The PDK used here is ASAP7 with modified .lib files: the timing, capacitance and power values were changed, while the .lef, .gds and wire RC files are unchanged. All results below are for the modified .lib, and differ from what the original PDK gives.

### src/rtl/lut_neuron_layer_pipe.sv
// lut_neuron_layer_pipe: NUM_NEURONS runtime-programmable truth tables,
// each 2^IN_BITS entries of OUT_BITS bits, looked up in parallel behind a
// single registered valid/ready output stage. Tables are written through a
// config port that is always open, independent of the data handshake.
// Optional feature macro: LUT_PARITY_EN adds an even-parity bit per entry
// and a sticky lut_err flag raised when a looked-up entry fails its parity.
module lut_neuron_layer_pipe #(
  parameter int IN_BITS      = 7,
  parameter int OUT_BITS     = 2,
  parameter int NUM_NEURONS  = 4,
  parameter int NEURON_IDX_W = 2
) (
  input  logic                            clk,
  input  logic                            rst_n,
  input  logic                            in_valid,
  output logic                            in_ready,
  input  logic [NUM_NEURONS*IN_BITS-1:0]  in_addr,
  output logic                            out_valid,
  input  logic                            out_ready,
  output logic [NUM_NEURONS*OUT_BITS-1:0] out_data,
  input  logic                            cfg_we,
  input  logic [NEURON_IDX_W-1:0]         cfg_neuron,
  input  logic [IN_BITS-1:0]              cfg_addr,
  input  logic [OUT_BITS-1:0]             cfg_data,
  output logic [15:0]                     cfg_count,
  output logic                            lut_err
);

  localparam int DEPTH = 1 << IN_BITS;

  logic [NUM_NEURONS-1:0][DEPTH-1:0][OUT_BITS-1:0] lut_mem;
  logic [NUM_NEURONS*OUT_BITS-1:0]                 lookup_data;
  logic                                            cfg_hit;
  logic                                            accept;
  logic                                            ready_en;

  // Codes at or above NUM_NEURONS address no table and are dropped.
  assign cfg_hit  = (int'(cfg_neuron) < NUM_NEURONS);
  assign in_ready = ready_en && (!out_valid || out_ready);
  assign accept   = in_valid && in_ready;

  // Table storage: single write port, cleared as a whole on reset.
  always_ff @(posedge clk or negedge rst_n) begin
    if (!rst_n) begin
      lut_mem <= '0;
    end else if (cfg_we && cfg_hit) begin
      lut_mem[cfg_neuron][cfg_addr] <= cfg_data;
    end
  end

  // Asynchronous read of every neuron's table; a same-edge write is not yet visible.
  always_comb begin
    lookup_data = '0;
    for (int k = 0; k < NUM_NEURONS; k++) begin
      lookup_data[k*OUT_BITS +: OUT_BITS] = lut_mem[k][in_addr[k*IN_BITS +: IN_BITS]];
    end
  end

  // Saturating count of config writes that actually landed in a table.
  always_ff @(posedge clk or negedge rst_n) begin
    if (!rst_n) begin
      cfg_count <= '0;
    end else if (cfg_we && cfg_hit && (cfg_count != 16'hFFFF)) begin
      cfg_count <= cfg_count + 16'd1;
    end
  end

  // Output register stage; ready_en keeps in_ready low until the first edge after reset.
  always_ff @(posedge clk or negedge rst_n) begin
    if (!rst_n) begin
      ready_en  <= 1'b0;
      out_valid <= 1'b0;
      out_data  <= '0;
    end else begin
      ready_en <= 1'b1;
      if (accept) begin
        out_valid <= 1'b1;
        out_data  <= lookup_data;
      end else if (out_ready) begin
        out_valid <= 1'b0;
      end
    end
  end

`ifdef LUT_PARITY_EN
  logic [NUM_NEURONS-1:0][DEPTH-1:0] par_mem;
  logic [NUM_NEURONS-1:0]            par_bad;
  logic                              lut_err_q;

  // Even-parity shadow of each entry, written alongside the data.
  always_ff @(posedge clk or negedge rst_n) begin
    if (!rst_n) begin
      par_mem <= '0;
    end else if (cfg_we && cfg_hit) begin
      par_mem[cfg_neuron][cfg_addr] <= ^cfg_data;
    end
  end

  // Recompute parity of each neuron's looked-up entry and compare with the stored bit.
  always_comb begin
    par_bad = '0;
    for (int k = 0; k < NUM_NEURONS; k++) begin
      par_bad[k] = (^lookup_data[k*OUT_BITS +: OUT_BITS]) ^
                   par_mem[k][in_addr[k*IN_BITS +: IN_BITS]];
    end
  end

  // Sticky error, set on the same edge that registers the offending lookup.
  always_ff @(posedge clk or negedge rst_n) begin
    if (!rst_n) begin
      lut_err_q <= 1'b0;
    end else if (accept && (|par_bad)) begin
      lut_err_q <= 1'b1;
    end
  end

  assign lut_err = lut_err_q;
`else
  assign lut_err = 1'b0;
`endif

endmodule

### config.mk
export PLATFORM = asap7
export DESIGN_NAME = lut_neuron_layer_pipe
export DESIGN_NICKNAME = d
export VERILOG_FILES = /design/src/rtl/lut_neuron_layer_pipe.sv
export SDC_FILE = /design/constraint.sdc
export NUM_CORES = 2
export LEC_CHECK = 0
export BC_NLDM_LIB_FILES = /design/modified/asap7sc7p5t_AO_RVT_FF_nldm_211120.lib /design/modified/asap7sc7p5t_INVBUF_RVT_FF_nldm_220122.lib /design/modified/asap7sc7p5t_OA_RVT_FF_nldm_211120.lib /design/modified/asap7sc7p5t_SIMPLE_RVT_FF_nldm_211120.lib /design/modified/asap7sc7p5t_SEQ_RVT_FF_nldm_220123.lib
export BUFFER_PORTS_ARGS = -buffer_cell BUFx2_ASAP7_75t_R
export CORE_MARGIN = 1
export CORE_UTILIZATION = 30
export CORNER = BC
export CTS_BUF_LIST = BUFx4_ASAP7_75t_R BUFx8_ASAP7_75t_R BUFx16f_ASAP7_75t_R
export CTS_CLUSTER_SIZE = 10
export DETAILED_ROUTE_END_ITERATION = 8
export GPL_TIMING_DRIVEN = 0
export SYNTH_ARGS = -nofsm -noshare
export SYNTH_HDL_FRONTEND = slang
export SYNTH_SLANG_ARGS = --single-unit
### constraint.sdc
# times in ps, capacitances in fF
create_clock -name clk -period 310 [get_ports clk]
set_input_delay 15.5 -clock clk [delete_from_list [all_inputs] [get_ports clk]]
set_output_delay 15.5 -clock clk [all_outputs]
set_load 2 [all_outputs]
### asap7_excerpts/config.mk
# From asap7/config.mk (excerpt)
# The design's config.mk overrides what is set with ?=.
export DONT_USE_CELLS          = *x1p*_ASAP7* *xp*_ASAP7*
export DONT_USE_CELLS          += SDF* ICG*
export IO_PLACER_H             ?= M4
export IO_PLACER_V             ?= M5
export MIN_ROUTING_LAYER       ?= M2
export MIN_CLK_ROUTING_LAYER   ?= M4
export MAX_ROUTING_LAYER       ?= M7
### asap7_excerpts/tech.lef
# From asap7/lef/asap7_tech_1x_201209.lef (excerpt)
LAYER M1
  TYPE ROUTING ;
  DIRECTION VERTICAL ;
  PITCH 0.036 ;
  WIDTH 0.018 ;
END M1
LAYER M2
  TYPE ROUTING ;
  DIRECTION HORIZONTAL ;
  WIDTH 0.018 ;
  PITCH 0.045 0.036 ;
END M2
LAYER M3
  TYPE ROUTING ;
  DIRECTION VERTICAL ;
  PITCH 0.036 ;
  WIDTH 0.018 ;
END M3
LAYER M4
  TYPE ROUTING ;
  DIRECTION HORIZONTAL ;
  PITCH 0.048 ;
  WIDTH 0.024 ;
END M4
LAYER M5
  TYPE ROUTING ;
  DIRECTION VERTICAL ;
  PITCH 0.048 ;
  WIDTH 0.024 ;
END M5
LAYER M6
  TYPE ROUTING ;
  DIRECTION HORIZONTAL ;
  PITCH 0.064 ;
  WIDTH 0.032 ;
END M6
LAYER M7
  TYPE ROUTING ;
  DIRECTION VERTICAL ;
  PITCH 0.064 ;
  WIDTH 0.032 ;
  TYPE ROUTING ;
  DIRECTION VERTICAL ;
END M7
# From asap7/lef/asap7sc7p5t_28_R_1x_220121a.lef (excerpt)
SITE asap7sc7p5t
  CLASS CORE ;
  SIZE 0.054 BY 0.270 ;
END asap7sc7p5t
### asap7_excerpts/setRC.tcl
# From asap7/setRC.tcl (excerpt)
# Resistance in kohm and capacitance in fF, per um of wire. Final timing uses extracted values instead.
set_layer_rc -layer M2 -resistance 4.62311E-02 -capacitance 1.84542E-01
set_layer_rc -layer M3 -resistance 3.63251E-02 -capacitance 1.53955E-01
set_layer_rc -layer M4 -resistance 2.03083E-02 -capacitance 1.89434E-01
set_layer_rc -layer M5 -resistance 1.93005E-02 -capacitance 1.71593E-01
set_layer_rc -layer M6 -resistance 1.18619E-02 -capacitance 1.76146E-01
set_layer_rc -layer M7 -resistance 1.25311E-02 -capacitance 1.47030E-01
set_wire_rc -signal -resistance 3.23151E-02 -capacitance 1.73323E-01
set_wire_rc -clock -resistance 5.13971E-02 -capacitance 1.44549E-01
### asap7_excerpts/modified/cells.lib
/* modified .lib (not the original values) */
/* Excerpt of the modified library that the flow read. It holds, for a selection of cell families,
   the type with the most instances after synthesis. It also covers part of the worst setup path
   after synthesis. Delay tables are given for some arcs of that path, cut to the rows and columns
   near its slews and loads. Further tables are examples, with their first few index points only.
   All files have the units and conditions of the first. Other cells, attributes and tables are
   omitted. */
/* /design/modified/asap7sc7p5t_AO_RVT_FF_nldm_211120.lib (modified) */
library (asap7sc7p5t_AO_RVT_FF_nldm_211120) {
  delay_model : table_lookup;
  capacitive_load_unit (1,ff);
  leakage_power_unit : "1pW";
  time_unit : "1ps";
  voltage_unit : "1V";
  nom_voltage : 0.77;
  lu_table_template (delay_template_7x7_x1) {
    variable_1 : input_net_transition;
    variable_2 : total_output_net_capacitance;
  }
  power_lut_template (power_template_7x7_x1) {
    variable_1 : input_transition_time;
    variable_2 : total_output_net_capacitance;
  }
  cell (AO21x1_ASAP7_75t_R) {
    area : 0.08748;
    leakage_power () {
      value : 104.979;
    }
    pin (Y) {
      direction : output;
      function : "(A1 * A2) + (B)";
      timing () {
        related_pin : "A1";
        timing_sense : positive_unate;
        timing_type : combinational;
        cell_rise (delay_template_7x7_x1) {
          index_1 ("5, 10, 20");
          index_2 ("0.72, 1.44, 2.88");
          values ( \
            "18.3352, 21.7176, 27.7761", \
            "19.6407, 23.0287, 29.0791", \
            "21.8023, 25.2522, 31.367" \
          );
        }
      }
      internal_power () {
        related_pin : "B";
        when : "(!A1 * !A2)";
        rise_power (power_template_7x7_x1) {
          index_1 ("5, 10, 20");
          index_2 ("0.72, 1.44, 2.88");
          values ( \
            "0.0971591, 0.10173, 0.105694", \
            "0.092494, 0.0962551, 0.100358", \
            "0.0897624, 0.0931718, 0.0975047" \
          );
        }
      }
    }
    pin (A1) {
      direction : input;
      capacitance : 0.564207;
      rise_capacitance : 0.564207;
      fall_capacitance : 0.556553;
    }
    pin (A2) {
      direction : input;
      capacitance : 0.577097;
      rise_capacitance : 0.577097;
      fall_capacitance : 0.576941;
    }
    pin (B) {
      direction : input;
      capacitance : 0.577361;
      rise_capacitance : 0.570404;
      fall_capacitance : 0.577361;
    }
  }
}
/* /design/modified/asap7sc7p5t_INVBUF_RVT_FF_nldm_220122.lib (modified) */
library (asap7sc7p5t_INVBUF_RVT_FF_nldm_211120) {
  lu_table_template (delay_template_7x7_x1) {
    variable_1 : input_net_transition;
    variable_2 : total_output_net_capacitance;
  }
  cell (BUFx2_ASAP7_75t_R) {
    area : 0.0729;
    leakage_power () {
      value : 112.202;
    }
    pin (Y) {
      direction : output;
      function : "A";
      timing () {
        related_pin : "A";
        timing_sense : positive_unate;
        timing_type : combinational;
        cell_rise (delay_template_7x7_x1) {
          index_1 ("5, 10");
          index_2 ("1.44, 2.88");
          values ( \
            "11.678, 13.7827", \
            "13.0813, 15.1805" \
          );
        }
      }
    }
    pin (A) {
      direction : input;
      capacitance : 0.559731;
      rise_capacitance : 0.559731;
      fall_capacitance : 0.559405;
    }
  }
  cell (INVx1_ASAP7_75t_R) {
    area : 0.04374;
    leakage_power () {
      value : 67.5155;
    }
    pin (Y) {
      direction : output;
      function : "!A";
      timing () {
        related_pin : "A";
        timing_sense : negative_unate;
        timing_type : combinational;
        cell_rise (delay_template_7x7_x1) {
          index_1 ("5, 10");
          index_2 ("0.72, 1.44");
          values ( \
            "4.7877, 6.60815", \
            "6.15016, 8.15834" \
          );
        }
      }
    }
    pin (A) {
      direction : input;
      capacitance : 0.786273;
      rise_capacitance : 0.78623;
      fall_capacitance : 0.786273;
    }
  }
}
/* /design/modified/asap7sc7p5t_OA_RVT_FF_nldm_211120.lib (modified) */
library (asap7sc7p5t_OA_RVT_FF_nldm_211120) {
  lu_table_template (delay_template_7x7_x1) {
    variable_1 : input_net_transition;
    variable_2 : total_output_net_capacitance;
  }
  cell (OA211x2_ASAP7_75t_R) {
    area : 0.11664;
    leakage_power () {
      value : 172.496;
    }
    pin (Y) {
      direction : output;
      function : "(A1 * B * C) + (A2 * B * C)";
    }
    pin (A1) {
      direction : input;
      capacitance : 0.671046;
      rise_capacitance : 0.665432;
      fall_capacitance : 0.671046;
    }
    pin (A2) {
      direction : input;
      capacitance : 0.70732;
      rise_capacitance : 0.706883;
      fall_capacitance : 0.70732;
    }
    pin (B) {
      direction : input;
      capacitance : 0.541901;
      rise_capacitance : 0.541901;
      fall_capacitance : 0.533561;
    }
    pin (C) {
      direction : input;
      capacitance : 0.554604;
      rise_capacitance : 0.554604;
      fall_capacitance : 0.544536;
    }
  }
  cell (OAI21x1_ASAP7_75t_R) {
    area : 0.11664;
    pin (Y) {
      direction : output;
      function : "(!A1 * !A2) + (!B)";
      timing () {
        related_pin : "A2";
        timing_sense : negative_unate;
        timing_type : combinational;
        cell_rise (delay_template_7x7_x1) {
          index_1 ("10, 20, 40");
          index_2 ("2.88, 5.76");
          values ( \
            "17.1498, 25.8873", \
            "20.0025, 28.7829", \
            "24.4825, 34.2649" \
          );
        }
      }
    }
    pin (A1) {
      direction : input;
      capacitance : 1.53662;
      rise_capacitance : 1.53662;
      fall_capacitance : 1.5189;
    }
    pin (A2) {
      direction : input;
      capacitance : 1.33786;
      rise_capacitance : 1.33624;
      fall_capacitance : 1.33786;
    }
    pin (B) {
      direction : input;
      capacitance : 1.70982;
      rise_capacitance : 1.70905;
      fall_capacitance : 1.70982;
    }
  }
}
/* /design/modified/asap7sc7p5t_SIMPLE_RVT_FF_nldm_211120.lib (modified) */
library (asap7sc7p5t_SIMPLE_RVT_FF_nldm_250407) {
  lu_table_template (delay_template_7x7) {
    variable_1 : input_net_transition;
    variable_2 : total_output_net_capacitance;
  }
  power_lut_template (power_template_7x7) {
    variable_1 : input_transition_time;
    variable_2 : total_output_net_capacitance;
  }
  cell (AND3x1_ASAP7_75t_R) {
    area : 0.08748;
    cell_leakage_power : 115.423;
    leakage_power () {
      value : 115.423;
    }
    pin (Y) {
      direction : output;
      function : "(A * B * C)";
      timing () {
        related_pin : "A";
        timing_sense : positive_unate;
        timing_type : combinational;
        cell_rise (delay_template_7x7) {
          index_1 ("5, 10, 20");
          index_2 ("0.72, 1.44");
          values ( \
            "19.2413, 22.3685", \
            "20.7752, 23.885", \
            "23.8159, 26.942" \
          );
        }
      }
    }
    pin (A) {
      direction : input;
      capacitance : 0.561857;
      rise_capacitance : 0.561083;
      fall_capacitance : 0.561857;
    }
    pin (B) {
      direction : input;
      capacitance : 0.526704;
      rise_capacitance : 0.526704;
      fall_capacitance : 0.517097;
    }
    pin (C) {
      direction : input;
      capacitance : 0.555059;
      rise_capacitance : 0.555059;
      fall_capacitance : 0.544791;
    }
  }
  cell (NAND2x1_ASAP7_75t_R) {
    area : 0.08748;
    cell_leakage_power : 133.632;
    leakage_power () {
      value : 133.632;
    }
    pin (Y) {
      direction : output;
      function : "(!A) + (!B)";
      timing () {
        related_pin : "A";
        timing_sense : negative_unate;
        timing_type : combinational;
        cell_rise (delay_template_7x7) {
          index_1 ("5, 10, 20");
          index_2 ("0.72, 1.44, 2.88");
          values ( \
            "11.1671, 14.0504, 19.655", \
            "13.5273, 16.4278, 22.0706", \
            "17.7038, 21.1549, 27.0202" \
          );
        }
      }
    }
    pin (A) {
      direction : input;
      capacitance : 0.938713;
      rise_capacitance : 0.938713;
      fall_capacitance : 0.90942;
    }
    pin (B) {
      direction : input;
      capacitance : 0.940078;
      rise_capacitance : 0.938678;
      fall_capacitance : 0.940078;
    }
  }
  cell (NOR2x1_ASAP7_75t_R) {
    area : 0.08748;
    cell_leakage_power : 98.6267;
    leakage_power () {
      value : 98.6267;
    }
    pin (Y) {
      direction : output;
      function : "(!A * !B)";
      timing () {
        related_pin : "A";
        timing_sense : negative_unate;
        timing_type : combinational;
        cell_rise (delay_template_7x7) {
          index_1 ("5, 10");
          index_2 ("0.72, 1.44");
          values ( \
            "5.56019, 7.10824", \
            "6.55892, 8.15638" \
          );
        }
      }
      internal_power () {
        related_pin : "B";
        rise_power (power_template_7x7) {
          index_1 ("5, 10, 20");
          index_2 ("0.72, 1.44, 2.88");
          values ( \
            "0.489533, 0.500846, 0.509945", \
            "0.476955, 0.486336, 0.4987", \
            "0.474732, 0.479492, 0.487377" \
          );
        }
      }
    }
    pin (A) {
      direction : input;
      capacitance : 0.936918;
      rise_capacitance : 0.905365;
      fall_capacitance : 0.936918;
    }
    pin (B) {
      direction : input;
      capacitance : 0.949603;
      rise_capacitance : 0.949603;
      fall_capacitance : 0.947918;
    }
  }
  cell (OR2x2_ASAP7_75t_R) {
    area : 0.08748;
    cell_leakage_power : 191.17;
    leakage_power () {
      value : 191.17;
    }
    pin (Y) {
      direction : output;
      function : "(A) + (B)";
    }
    pin (A) {
      direction : input;
      capacitance : 0.533931;
      rise_capacitance : 0.522205;
      fall_capacitance : 0.533931;
    }
    pin (B) {
      direction : input;
      capacitance : 0.531999;
      rise_capacitance : 0.531999;
      fall_capacitance : 0.531468;
    }
  }
  cell (OR3x1_ASAP7_75t_R) {
    area : 0.08748;
    pin (Y) {
      direction : output;
      function : "(A) + (B) + (C)";
      timing () {
        related_pin : "C";
        timing_sense : positive_unate;
        timing_type : combinational;
        cell_rise (delay_template_7x7) {
          index_1 ("20, 40, 80");
          index_2 ("1.44, 2.88");
          values ( \
            "24.6394, 30.4238", \
            "29.0937, 34.863", \
            "34.7597, 40.5607" \
          );
        }
      }
    }
    pin (A) {
      direction : input;
      capacitance : 0.607936;
      rise_capacitance : 0.607936;
      fall_capacitance : 0.606794;
    }
    pin (B) {
      direction : input;
      capacitance : 0.570264;
      rise_capacitance : 0.559358;
      fall_capacitance : 0.570264;
    }
    pin (C) {
      direction : input;
      capacitance : 0.601029;
      rise_capacitance : 0.588842;
      fall_capacitance : 0.601029;
    }
  }
  cell (OR4x1_ASAP7_75t_R) {
    area : 0.10206;
    pin (Y) {
      direction : output;
      function : "(A) + (B) + (C) + (D)";
      timing () {
        related_pin : "D";
        timing_sense : positive_unate;
        timing_type : combinational;
        cell_fall (delay_template_7x7) {
          index_1 ("10, 20, 40");
          index_2 ("1.44, 2.88, 5.76");
          values ( \
            "42.5561, 49.421, 60.9884", \
            "44.7667, 51.6313, 63.1777", \
            "48.3259, 55.2895, 66.9344" \
          );
        }
      }
    }
    pin (A) {
      direction : input;
      capacitance : 0.610945;
      rise_capacitance : 0.610945;
      fall_capacitance : 0.609503;
    }
    pin (B) {
      direction : input;
      capacitance : 0.57069;
      rise_capacitance : 0.559994;
      fall_capacitance : 0.57069;
    }
    pin (C) {
      direction : input;
      capacitance : 0.569471;
      rise_capacitance : 0.557689;
      fall_capacitance : 0.569471;
    }
    pin (D) {
      direction : input;
      capacitance : 0.586312;
      rise_capacitance : 0.573503;
      fall_capacitance : 0.586312;
    }
  }
  cell (TIEHIx1_ASAP7_75t_R) {
    area : 0.04374;
    cell_leakage_power : 1.11565;
    leakage_power () {
      value : 1.11565;
    }
    pin (H) {
      direction : output;
      function : "1";
    }
  }
  cell (XNOR2x2_ASAP7_75t_R) {
    area : 0.16038;
    cell_leakage_power : 333.428;
    leakage_power () {
      value : 333.428;
    }
    pin (Y) {
      direction : output;
      function : "(A * B) + (!A * !B)";
      timing () {
        related_pin : "B";
        timing_sense : non_unate;
        timing_type : combinational;
        cell_rise (delay_template_7x7) {
          index_1 ("10, 20");
          index_2 ("1.44, 2.88");
          values ( \
            "21.9655, 24.2542", \
            "24.6261, 26.9135" \
          );
        }
      }
    }
    pin (A) {
      direction : input;
      capacitance : 1.10388;
      rise_capacitance : 1.09735;
      fall_capacitance : 1.10388;
    }
    pin (B) {
      direction : input;
      capacitance : 1.03463;
      rise_capacitance : 1.03463;
      fall_capacitance : 0.936581;
    }
  }
}
/* /design/modified/asap7sc7p5t_SEQ_RVT_FF_nldm_220123.lib (modified) */
library (asap7sc7p5t_SEQ_RVT_FF_nldm_220123) {
  lu_table_template (delay_template_7x7) {
    variable_1 : input_net_transition;
    variable_2 : total_output_net_capacitance;
  }
  power_lut_template (passive_power_template_7x1) {
    variable_1 : input_transition_time;
  }
  cell (DFFASRHQNx1_ASAP7_75t_R) {
    area : 0.37908;
    leakage_power () {
      value : 284.1;
    }
    pin (QN) {
      direction : output;
      function : "IQN";
      timing () {
        related_pin : "CLK";
        timing_sense : non_unate;
        timing_type : rising_edge;
        cell_fall (delay_template_7x7) {
          index_1 ("5, 10");
          index_2 ("1.44, 2.88, 5.76");
          values ( \
            "59.8522, 69.1998, 83.4571", \
            "62.1273, 71.4759, 85.7289" \
          );
        }
      }
    }
    pin (CLK) {
      direction : input;
      capacitance : 0.4629;
      rise_capacitance : 0.4629;
      fall_capacitance : 0.462721;
      internal_power () {
        when : "(!D * !RESETN * !SETN * !QN)";
        rise_power (passive_power_template_7x1) {
          index_1 ("5, 10");
          values ( \
            "0.21408, 0.210982" \
          );
        }
      }
    }
    pin (D) {
      direction : input;
      capacitance : 0.573555;
      rise_capacitance : 0.573555;
      fall_capacitance : 0.57087;
    }
    pin (RESETN) {
      direction : input;
      capacitance : 0.738676;
      rise_capacitance : 0.738676;
      fall_capacitance : 0.736279;
    }
    pin (SETN) {
      direction : input;
      capacitance : 1.0713;
      rise_capacitance : 1.06914;
      fall_capacitance : 1.0713;
    }
    ff (IQN,IQNN) {
      clear : "!SETN";
      clocked_on : "CLK";
      next_state : "!D";
      preset : "!RESETN";
    }
  }
}
Results with the modified .lib:
======== The excerpt's cells in the synthesized netlist ========
cells by type
  library cell                   number  total area (µm²)
  DFFASRHQNx1                    1050    398.034
  AO21x1                         1023    89.492
  NOR2x1                         930     81.356
  AND3x1                         495     43.303
  BUFx2                          464     33.826
  NAND2x1                        404     35.342
  INVx1                          364     15.921
  OA211x2                        360     41.990
  OAI21x1                        140     16.330
  OR2x2                          138     12.072
  OR3x1                          75      6.561
  OR4x1                          68      6.940
  XNOR2x2                        10      1.604
  TIEHIx1                        1       0.044
  types not in the excerpt (19)  462     55.754
  all cells                      5984    838.569

======== Slew, load and delay along the worst setup path after synthesis ========
No wires, ideal clock.
launch
  path kind ............................... register to register
  clock arrival at the launching flip-flop .. 0.0 ps
arc by arc
  library cell  pins     edges       input slew (ps)  load capacitance (fF)  cell delay (ps)  arrival at the output (ps)
  DFFASRHQNx1   CLK->QN  rise->fall  0.0              3.64                   70.7             70.7
  OR4x1         B->Y     fall->fall  45.0             2.68                   56.3             126.9
  OR4x1         D->Y     fall->fall  29.8             1.87                   48.6             175.5
  OAI21x1       A2->Y    fall->rise  24.0             5.41                   28.8             204.3
  OR2x2         B->Y     rise->rise  45.3             4.60                   39.9             244.2
  OR3x2         C->Y     rise->rise  25.8             4.30                   32.3             276.5
  OR3x1         C->Y     rise->rise  23.8             1.52                   25.8             302.3
  XNOR2x2       B->Y     rise->rise  17.6             0.57                   22.6             325.0
end of the path
  data arrival time ....................... 325.0 ps
  data required time ...................... 288.3 ps
  path slack .............................. -36.7 ps

Results with the modified .lib:
==> metrics.csv <==
stage,metric,value,unit
sta,hold_ws,12.32,ps
detailed_routing,initial drt markers,1802,
logic_synthesis,Synth Area per Inst,0.1401,um2
global_route,All-Layer GR Usage,0.1005,
sta,Final setup viols,2,
critical_path,"slowest stage delay, CP",63,ps
critical_path,CP Capture Type,register,
logic_synthesis,count of cell types in the netlist,33,
logic_synthesis,Adder-Cell Fraction of Synth Area,0,
logic_synthesis,Synth Cell Area,838.6,um2
sta,Tmin final,314.5,ps
sta,f_max,3180,MHz
power,switching power,3.374,mW
floorplanning,die height,54.87,um
logic_synthesis,asr flop ratio synth,1.000,
logic_synthesis,area share of the largest cell type after synthesis,0.4747,
sta,clk_skew,12.06,ps
clock_network,H-tree depth,3,
detailed_routing,routed wl M3,12650,um
power,Static Leak,840.9,nW
floorplanning,initial core utilization,0.3016,
finish,fin nets,7309,
floorplanning,Die Wd,54.87,um
outcome,status,"complete, but fails checks",
placement,HPWL reported at the end of detailed placement,18000,um
critical_path,CP max-delay cell,DFFASRHQNx1,
critical_path,crit path max fanout,2,
detailed_routing,routed wl M4,3657,um
placement,Post-Place Cells,7681,
clock_network,CTS tree,built,
logic_synthesis,post-synthesis xor/xnor area fraction,0.001913,
clock_network,"Reg clk slew, reported paths",9,ps
power,Pwr Total,8.949,mW
power,total internal power,5.574,mW
sta,Worst Slack Setup Final,-4.456,ps
detailed_routing,DRC viols,0,
floorplanning,IO Pins,71,
logic_synthesis,cell taking the most area after synthesis,DFFASRHQNx1,
logic_synthesis,Compound-Gate Fraction of Synth Area,0.2225,
floorplanning,CORE AREA,0.002781,mm2
critical_path,Crit Path Class,reg2reg,
critical_path,Buf/Inv on CP,0,
detailed_routing,detail-routed via count per cell,8.304,
critical_path,crit-path cells,"OR4x1, OR4x1, OR2x2, OR3x2, OR3x1, XNOR2x2",
clock_network,Clock Path Buffers,3,
clock_network,total CTS buffers,114,
floorplanning,Rows,195,
logic_synthesis,Post-synth top flop,DFFASRHQNx1,
worst_hold_path,Worst Hold Class,in2reg,
clock_network,Root Driver,BUFx16f,
global_route,first-pass GRT wire length,36750,um
run,maxcap violations,0,
finish,antenna cells,0,
critical_path,startpoint types,register,
clock_network,Skew-Pair Late Insertion Delay,77,ps
outcome,failing checks,setup timing,
power,Pwr Density,9401,mW/mm2
sta,Pins Over Slew Limit,0,
global_route,overflow left after global routing,0,
logic_synthesis,ranking of synthesized cells by area,"DFFASRHQNx1 47%, AO21x1 11%, NOR2x1 9.7%",
finish,Post-Layout Cell Count,7855,
power,maximum VDD drop,6479,uV
detailed_routing,DR pass1 iterations,8,
critical_path,CP Data Arrival Time,360,ps
power,Flop pwr share,0.370,
global_route,vias in the first global route,55350,
power,combinational group share of total power,0.189,
detailed_routing,Total Wirelength,26190,um
critical_path,CP dominant cell by count,OR4x1,
detailed_routing,Detail Route Antenna Nets,0,
placement,routability cong.,0.6094,
placement,IO Port Bufs,50,
floorplanning,Die Footprint,0.003011,mm2
sta,Worst-Margin Slew,315.5,ps
detailed_routing,via count,65230,
power,switch share,0.3771,
detailed_routing,DR WL/cell,3.334,um
logic_synthesis,YS warnings,1,
sta,fin crit share,1.014,
sta,endpoints failing hold,0,
power,clock power share,0.441,
clock_network,clock sink count,1050,
critical_path,"delay-heaviest family, CP",simple AND/OR/NAND/NOR gates,
logic_synthesis,Post-Syn Instances,5984,
finish,area delta synth->final,13.52,%
detailed_routing,WL M2,9285,um
logic_synthesis,Simple-Gate Fraction of Synth Area,0.2411,
global_route,largest net degree at the start of global routing,150,
finish,share of cells above drive strength 1,0.1979,
critical_path,Worst Path Required,356,ps
logic_synthesis,Yosys reg bits,1050,
sta,unrepaired setup endpoints after global routing,true,
logic_synthesis,"Seq/Total Area, Yosys",0.4747,
logic_synthesis,largest family of logic cells by synthesized area,simple AND/OR/NAND/NOR gates,
sta,slew margin rel.,0.01421,
## registers in the layout, summed over array words and instances (netlist names)
| signal | flops |
|---|---|
| lut_mem | 1024 |
| cfg_count | 16 |
| out_data | 8 |
| out_valid | 1 |
| ready_en | 1 |
## Yosys cell counts (4+ instances only)
cell type / n
DFFASRHQNx1: 1050
INVx1: 364
AO221x1: 48
OR2x2: 138
OAI21x1: 140
OA221x2: 4
AOI211x1: 93
NOR2x1: 930
NAND2x1: 404
OA211x2: 360
BUFx2: 464
AND2x2: 110
OA21x2: 104
AOI21x1: 21
OAI22x1: 6
OR4x1: 68
AND4x1: 59
OR3x1: 75
AND3x1: 495
AO21x1: 1023
XNOR2x2: 10
## final cells by class
class,count,area (um2)
Fill cell,12830,1829
Sequential cell,1050,398.0
Multi-Input combinational cell,4100,390.6
Tie cell,1052,46.01
Clock buffer,114,36.57
Buffer,467,34.10
Tap cell,587,17.12
Inverter,365,15.98
Timing Repair Buffer,115,11.78
Clock inverter,5,1.779
## repair_timing
item / 4_1_cts / 5_1_grt
pin swaps: 7 / 3
setup endpoints to repair: 17 / 5
hold buffers: 40 / 0
endpoints found under the hold margin: 173 / 0
setup buffers: 13 / 2
## per-layer routing
| metal | GRT usage | vias to the layer above | share of wire |
|---|---|---|---|
| M7 | 0 | - | 0.00031 |
| M3 | 0.2033 | 5249 | 0.48 |
| M6 | 0 | 4 | 0.00038 |
| M5 | 0.01456 | 10 | 0.022 |
| M2 | 0.2387 | 37710 | 0.35 |
| M1 | - | 21840 | - |
| M4 | 0.03470 | 412 | 0.14 |
## final timing paths
| check | slack (ps) | startpoint | cells after the start | to |
|---|---|---|---|---|
| max | -4 | cfg_count[1] | 6 | cfg_count[14] |
| min | 12 | in_addr[27] | 6 | out_data[7] |
| max reg2reg | -4 | cfg_count[1] | 6 | cfg_count[14] |
| min reg2reg | 61 | cfg_count[15] | 1 | cfg_count[15] |
| max in group asynchronous | 11 | rst_n | 10 | lut_mem[426] |
| min in group asynchronous | 20 | rst_n | 8 | lut_mem[886] |
## logic make-up after synthesis
family,count (synthesis)
compound gates,1803
xor+xnor,10
buf+inv,832
flops,1050
other cells,2
simple gates,2287
## cell usage in the layout, fill, tap and decap left out, types with 2 or more instances in the layout
cell,count
CKINVDCx5p33,2
AND2x2,108
BUFx16f,120
OA211x2,360
AND3x1,495
OA221x2,4
DFFASRHQNx1,1050
OR4x1,68
OR3x4,3
OA33x2,2
OAI21x1,140
BUFx8,2
AND4x1,59
OR2x2,138
CKINVDCx10,2
BUFx3,18
AOI211x1,93
OR3x1,75
AO21x1,1023
BUFx2,551
OA21x2,104
AO221x1,48
OR4x2,2
BUFx24,4
AND2x4,2
INVx1,364
OAI22x1,6
TIEHIx1,1051
NAND2x1,404
AOI21x1,21
XNOR2x2,10
NOR2x1,929
## power groups by stage
stage | combinational, mW | clock [mW] | sequential (mW)
after floorplan | 1.21 | 0 | 3.31
after global placement | 1.61 | 0 | 3.66
after detailed placement | 1.63 | 0 | 3.35
after CTS | 1.66 | 3.97 | 3.30
after global routing | 1.76 | 4.15 | 3.32
final | 1.69 | 3.95 | 3.31
## worst min-delay path: stages
cell,delay [ps]
BUFx2,11
BUFx2,15
BUFx2,13
NAND2x1,8
BUFx2,12
OA211x2,25
## through the flow
step           setup slack (ps)  area, um2  utilization  TNS [ps]
5_1_grt                  -7.670      951.9       0.3424    -16.60
3_3_place_gp             -976.7      905.3       0.3256   -873393
6_report                 -4.456      951.9       0.3424    -7.725
2_1_floorplan            -36.55      884.6            -    -121.8
3_5_place_dp             -53.52      909.1       0.3269    -309.8
4_1_cts                  -1.986      951.7       0.3423    -1.986
(Power assumes the default switching activity.)
